**src/rtl/pc_gen.sv**
```systemverilog
// ---------------------------------------------------------------------------
// pc_gen -- fetch-PC generator for the core front end.
//
// Holds the fetch address, advances it by FETCH_BYTES every unstalled cycle
// and applies redirects from three ranked sources (exception > ERET > branch).
// A redirect seen while stalled is parked in a one-entry pending slot and
// applied on the first unstalled cycle.
//
// Optional feature macro: PC_ALIGN_CHECK_EN
//   defined   -> pc_adel flags a misaligned redirect target at load time
//   undefined -> pc_adel is tied to 0 and no check logic exists
//
// Ports:
//   clk          in   clock, rising edge
//   resetn       in   asynchronous active-low reset
//   stall        in   hold pc_out; redirects go to the pending slot
//   exc_valid    in   exception redirect request (rank 3)
//   exc_target   in   exception handler address
//   eret_valid   in   ERET redirect request (rank 2)
//   eret_target  in   EPC value
//   br_valid     in   branch/jump redirect request (rank 1)
//   br_target    in   branch target
//   pc_out       out  current fetch address (registered)
//   redirected   out  one-cycle pulse: pc_out was just loaded from a redirect
//   pend_valid   out  pending slot occupied
//   pc_adel      out  misaligned-fetch flag (registered)
// ---------------------------------------------------------------------------
module pc_gen #(
    parameter int                ADDR_W       = 32,
    parameter logic [ADDR_W-1:0] RESET_VECTOR = 32'hbfc00000,
    parameter int                FETCH_BYTES  = 4
) (
    input  logic              clk,
    input  logic              resetn,
    input  logic              stall,
    input  logic              exc_valid,
    input  logic [ADDR_W-1:0] exc_target,
    input  logic              eret_valid,
    input  logic [ADDR_W-1:0] eret_target,
    input  logic              br_valid,
    input  logic [ADDR_W-1:0] br_target,
    output logic [ADDR_W-1:0] pc_out,
    output logic              redirected,
    output logic              pend_valid,
    output logic              pc_adel
);

    logic [ADDR_W-1:0] pc_q, pc_d;
    logic              red_q, red_d;
    logic [1:0]        prank_q, prank_d;   // 0 = slot empty
    logic [ADDR_W-1:0] ptgt_q, ptgt_d;

    logic [1:0]        cur_rank;
    logic [ADDR_W-1:0] cur_tgt;
    logic              take_cur;
    logic [1:0]        cand_rank;
    logic [ADDR_W-1:0] cand_tgt;

    // Highest-ranked live request this cycle.
    always_comb begin
        cur_rank = 2'd0;
        cur_tgt  = '0;
        if (exc_valid) begin
            cur_rank = 2'd3;
            cur_tgt  = exc_target;
        end else if (eret_valid) begin
            cur_rank = 2'd2;
            cur_tgt  = eret_target;
        end else if (br_valid) begin
            cur_rank = 2'd1;
            cur_tgt  = br_target;
        end
    end

    // Live request beats pending on equal rank since it is the newer one.
    assign take_cur  = (cur_rank != 2'd0) && (cur_rank >= prank_q);
    assign cand_rank = take_cur ? cur_rank : prank_q;
    assign cand_tgt  = take_cur ? cur_tgt  : ptgt_q;

    always_comb begin
        pc_d    = pc_q;
        red_d   = 1'b0;
        prank_d = prank_q;
        ptgt_d  = ptgt_q;
        if (stall) begin
            if (take_cur) begin
                prank_d = cur_rank;
                ptgt_d  = cur_tgt;
            end
        end else if (cand_rank != 2'd0) begin
            pc_d    = cand_tgt;
            red_d   = 1'b1;
            prank_d = 2'd0;
            ptgt_d  = '0;
        end else begin
            pc_d = pc_q + ADDR_W'(FETCH_BYTES);
        end
    end

    always_ff @(posedge clk or negedge resetn) begin
        if (!resetn) begin
            pc_q    <= RESET_VECTOR;
            red_q   <= 1'b0;
            prank_q <= 2'd0;
            ptgt_q  <= '0;
        end else begin
            pc_q    <= pc_d;
            red_q   <= red_d;
            prank_q <= prank_d;
            ptgt_q  <= ptgt_d;
        end
    end

    assign pc_out     = pc_q;
    assign redirected = red_q;
    assign pend_valid = (prank_q != 2'd0);

`ifdef PC_ALIGN_CHECK_EN
    localparam int OFF_W = $clog2(FETCH_BYTES);

    logic adel_q, adel_d;

    // Flag tracks pc_out: set/cleared on every load, held across stalls.
    always_comb begin
        adel_d = adel_q;
        if (!stall) begin
            if (cand_rank != 2'd0) adel_d = |cand_tgt[OFF_W-1:0];
            else                   adel_d = 1'b0;
        end
    end

    always_ff @(posedge clk or negedge resetn) begin
        if (!resetn) adel_q <= 1'b0;
        else         adel_q <= adel_d;
    end

    assign pc_adel = adel_q;
`else
    assign pc_adel = 1'b0;
`endif

endmodule

```
**config.mk**
```make
export PLATFORM = ihp-sg13g2
export DESIGN_NAME = pc_gen
export DESIGN_NICKNAME = d
export VERILOG_FILES = /design/src/rtl/pc_gen.sv
export SDC_FILE = /design/constraint.sdc
export NUM_CORES = 1
export LEC_CHECK = 0
export BUFFER_PORTS_ARGS = -buffer_cell sg13g2_buf_2
export CAP_MARGIN = 15
export CORE_MARGIN = 30
export CORE_UTILIZATION = 50
export DETAILED_ROUTE_END_ITERATION = 8
export PLACE_DENSITY_LB_ADDON = 0.12
export SLEW_MARGIN = 20
export SYNTH_ARGS = -nofsm -noshare
export SYNTH_HDL_FRONTEND = slang
export SYNTH_SLANG_ARGS = --single-unit
```
**constraint.sdc**
```tcl
create_clock -name clk -period 1.43 [get_ports clk]
set_input_delay 0.2145 -clock clk [delete_from_list [all_inputs] [get_ports clk]]
set_output_delay 0.2145 -clock clk [all_outputs]
set_load 0.005 [all_outputs]
```
==> flow_summary.toml <==
[place]
dp_hpwl_mm = 20.1
place_area_um2 = 10000
dp_cells = 773
io_buffers = 135
place_congestion = 0.616

[critical_path]
crit_arrival_ns = 1.62
crit_top_cell = "nand4_1"
timing_worst_setup_path_type = "flip-flop to flip-flop"
cp_top_family = "simple AND/OR/NAND/NOR gates"
crit_chain = "nand4_1 -> buf_1 -> nor4_2 -> buf_4 -> nand4_1 -> mux2_1 -> nand3_1"
cp_num_buf_inv = 2
path_depth = 7
required_ns = 1.65
crit_fanout = 7
r2r_cells = 7
cp_slowest_cell = "dfrbpq_1"
worstSetupStartpointType = "flip-flop"
slowest_delay_ns = 0.24
end_kind = "flip-flop"

[yosys]
synthCells = 581
yosys_warnings = 1
synth-simple-area-share_pct = 27.4
synthXorXnorAreaFrac_pct = 0
avgSynthCellArea_um2 = 14.2
synth-main-ff-cell = "dfrbpq_1"
synth_comb_area_leader = "simple AND/OR/NAND/NOR gates"
syn_nets = 683
yosysSeqAreaShare_pct = 39.8
synth-seq-cells = 67
synth.cell_area_um2 = 8240
synth.distinct_cells = 32
synthMuxAreaShare_pct = 3.96
synth_compound_area_share_pct = 21.5

[clock_tree]
cts_buffers = 17
cts.sinks = 67
root_buffer = "buf_4"
clkSlewWorstSetupHoldPaths_ns = 0.03
clockBufferDepth = 2
h-tree-depth = 4
insertion_delay_ns = 0.34
cts_tree = "done"

[timing]
slew_viol_final = 0
period_share_pct = 97.9
hold_ws_ns = 0.122
setup-tns-final_ns = 0
skew_ns = 0.00460
grt_setup_unrepaired = "true"
final_hold_viol_count = 0
fmax_mhz = 715
worstMarginPinSlew_ns = 0.260
relSlewSlack_pct = 89.6
finalSetupViolations = 0
drv_fanout = 1
layout_min_cycle_time_ns = 1.40

[cells_and_area]
syn2layout_area_growth_pct = 28.3
final_util_pct = 66.4
drive_above_1_share_pct = 24.9
fin_cells = 812
layout_commonest_cell = "buf_2"
final_cell_mix = "164 x buf_2, 80 x buf_1, 66 x dfrbpq_1"
layout.cell_area.non_filler_um2 = 10600
layout.nets = 903
regArea_um2 = 3280
antenna_cells = 0
fillers = 840
multi_input_area_um2 = 4380

[floorplanning]
io_pins = 137
die_w_um = 188
rows = 33
die_h_um = 188
die_area_um2 = 35500
start_util_pct = 51.8
nWellTaps = 0
core_area_um2 = 15900

[drt]
final_antenna_net_count = 0
wl_per_cell_um = 30.1
totalWireLength_mm = 24.4
via_per_inst = 6.40
vias = 5195
drt_pass1_iterations = 4
remaining_drc_errors = 0
drt-initial-drc-count = 381

[global_route]
grt_overflow = 0
grt_antenna_before_repair = 0
grt_start_max_net_pins = 17
grt_pass1_wl_mm = 36.8
track_usage_pct = 9.08
grt_pass1_vias = 5297

[run_status]
violations = "max-fanout violations"
status = "finished, violations left"

[power]
power.density_nw_per_um2 = 494
p_leak_nw = 397
ir_drop_uv = 6270

[job]
cap_violations = 0

[worst_hold_path]
hp-class = "input pin to asynchronous set/reset pin"
[routing by layer]
metal	GRT usage (%)	wire (um)	vias up
Metal5	0	16	-
Metal3	16.0	12100	173
Metal2	20.6	11400	2401
Metal1	-	-	2619
Metal4	0.136	933	2
[cell type report]
class,instances,share of cell area [%]
Clock inverter,13,0.669
Sequential cell,67,31.0
Inverter,27,1.39
Timing Repair Buffer,256,21.7
Multi-Input combinational cell,431,41.4
Tie cell,1,0.0686
Clock buffer,17,3.70
[through the flow]
step	setup slack [ns]	power, mW
after floorplan	0.0814	3.32
after global placement	-0.00610	3.75
after detailed placement	-0.0244	3.78
after CTS	0.0000797	5.23
after global routing	-0.0284	5.42
final	0.0305	5.22
[cell usage after synthesis, types with 2 or more instances]
master / instances / share of area (%)
dfrbpq_1: 67 / 40
o21ai_1: 59 / 6.5
nand2_1: 43 / 3.8
nor2_1: 42 / 3.7
buf_1: 40 / 3.5
nand3_1: 39 / 4.3
a21oi_1: 38 / 4.2
a221oi_1: 31 / 5.5
nor3_1: 30 / 3.3
inv_1: 27 / 1.8
a22oi_1: 22 / 2.9
mux2_1: 18 / 4.0
and2_1: 17 / 1.9
a21o_1: 16 / 2.5
nand4_1: 14 / 1.8
buf_2: 13 / 1.4
nor4_1: 11 / 1.5
nor2b_1: 9 / 0.99
nand3b_1: 8 / 1.2
nand2b_1: 7 / 0.77
or2_1: 7 / 0.77
and3_1: 5 / 0.77
or3_1: 5 / 0.77
and4_1: 3 / 0.53
nor4_2: 2 / 0.53
or4_1: 2 / 0.35
[worst register-to-register path: cells and delay by family (launching register included)]
family,cells,stage delay (ns)
and+or+nand+nor,4,0.57
buffers and inverters,2,0.31
DFF,1,0.24
muxes,1,0.16
[state kept, by name, summed over array words and instances, names as in the netlist]
name	count
redirected	1
prank_q	2
ptgt_q	32
pc_out	32
[path summary, 6_finish.rpt]
| kind | startpoint | end | slack [ns] |
|---|---|---|---|
| hold reg to reg | ptgt_q[3] | ptgt_q[3] | 0.30 |
| max in group asynchronous | resetn | pc_out[29] | 0.86 |
| setup reg to reg | pc_out[4] | pc_out[27] | 0.03 |
| min in group clk | exc_target[12] | ptgt_q[12] | 0.19 |
| hold / removal | resetn | ptgt_q[7] | 0.12 |
| setup / recovery | pc_out[4] | pc_out[27] | 0.03 |
[kinds of logic (layout without fill, tap and decap cells)]
family / Yosys count / after routing
other cells: 1 / 1
flops: 67 / 67
mux: 18 / 18
simple gates: 247 / 247
buf+inv: 82 / 313
compound gates: 166 / 166
[repair_timing]
| item | in CTS | in global routing |
|---|---|---|
| setup buffers | 0 | 9 |
| pin swaps | 1 | 7 |
| hold buffers | 0 | 0 |
| resized for setup | 0 | 9 |
| endpoints found under the setup margin | 1 | 24 |
[report_power, final]
group	internal, mW	switching, mW
Sequential	2.78	0.133
Combinational	0.396	0.463
Clock	0.871	0.583
(Power assumes the default switching activity.)
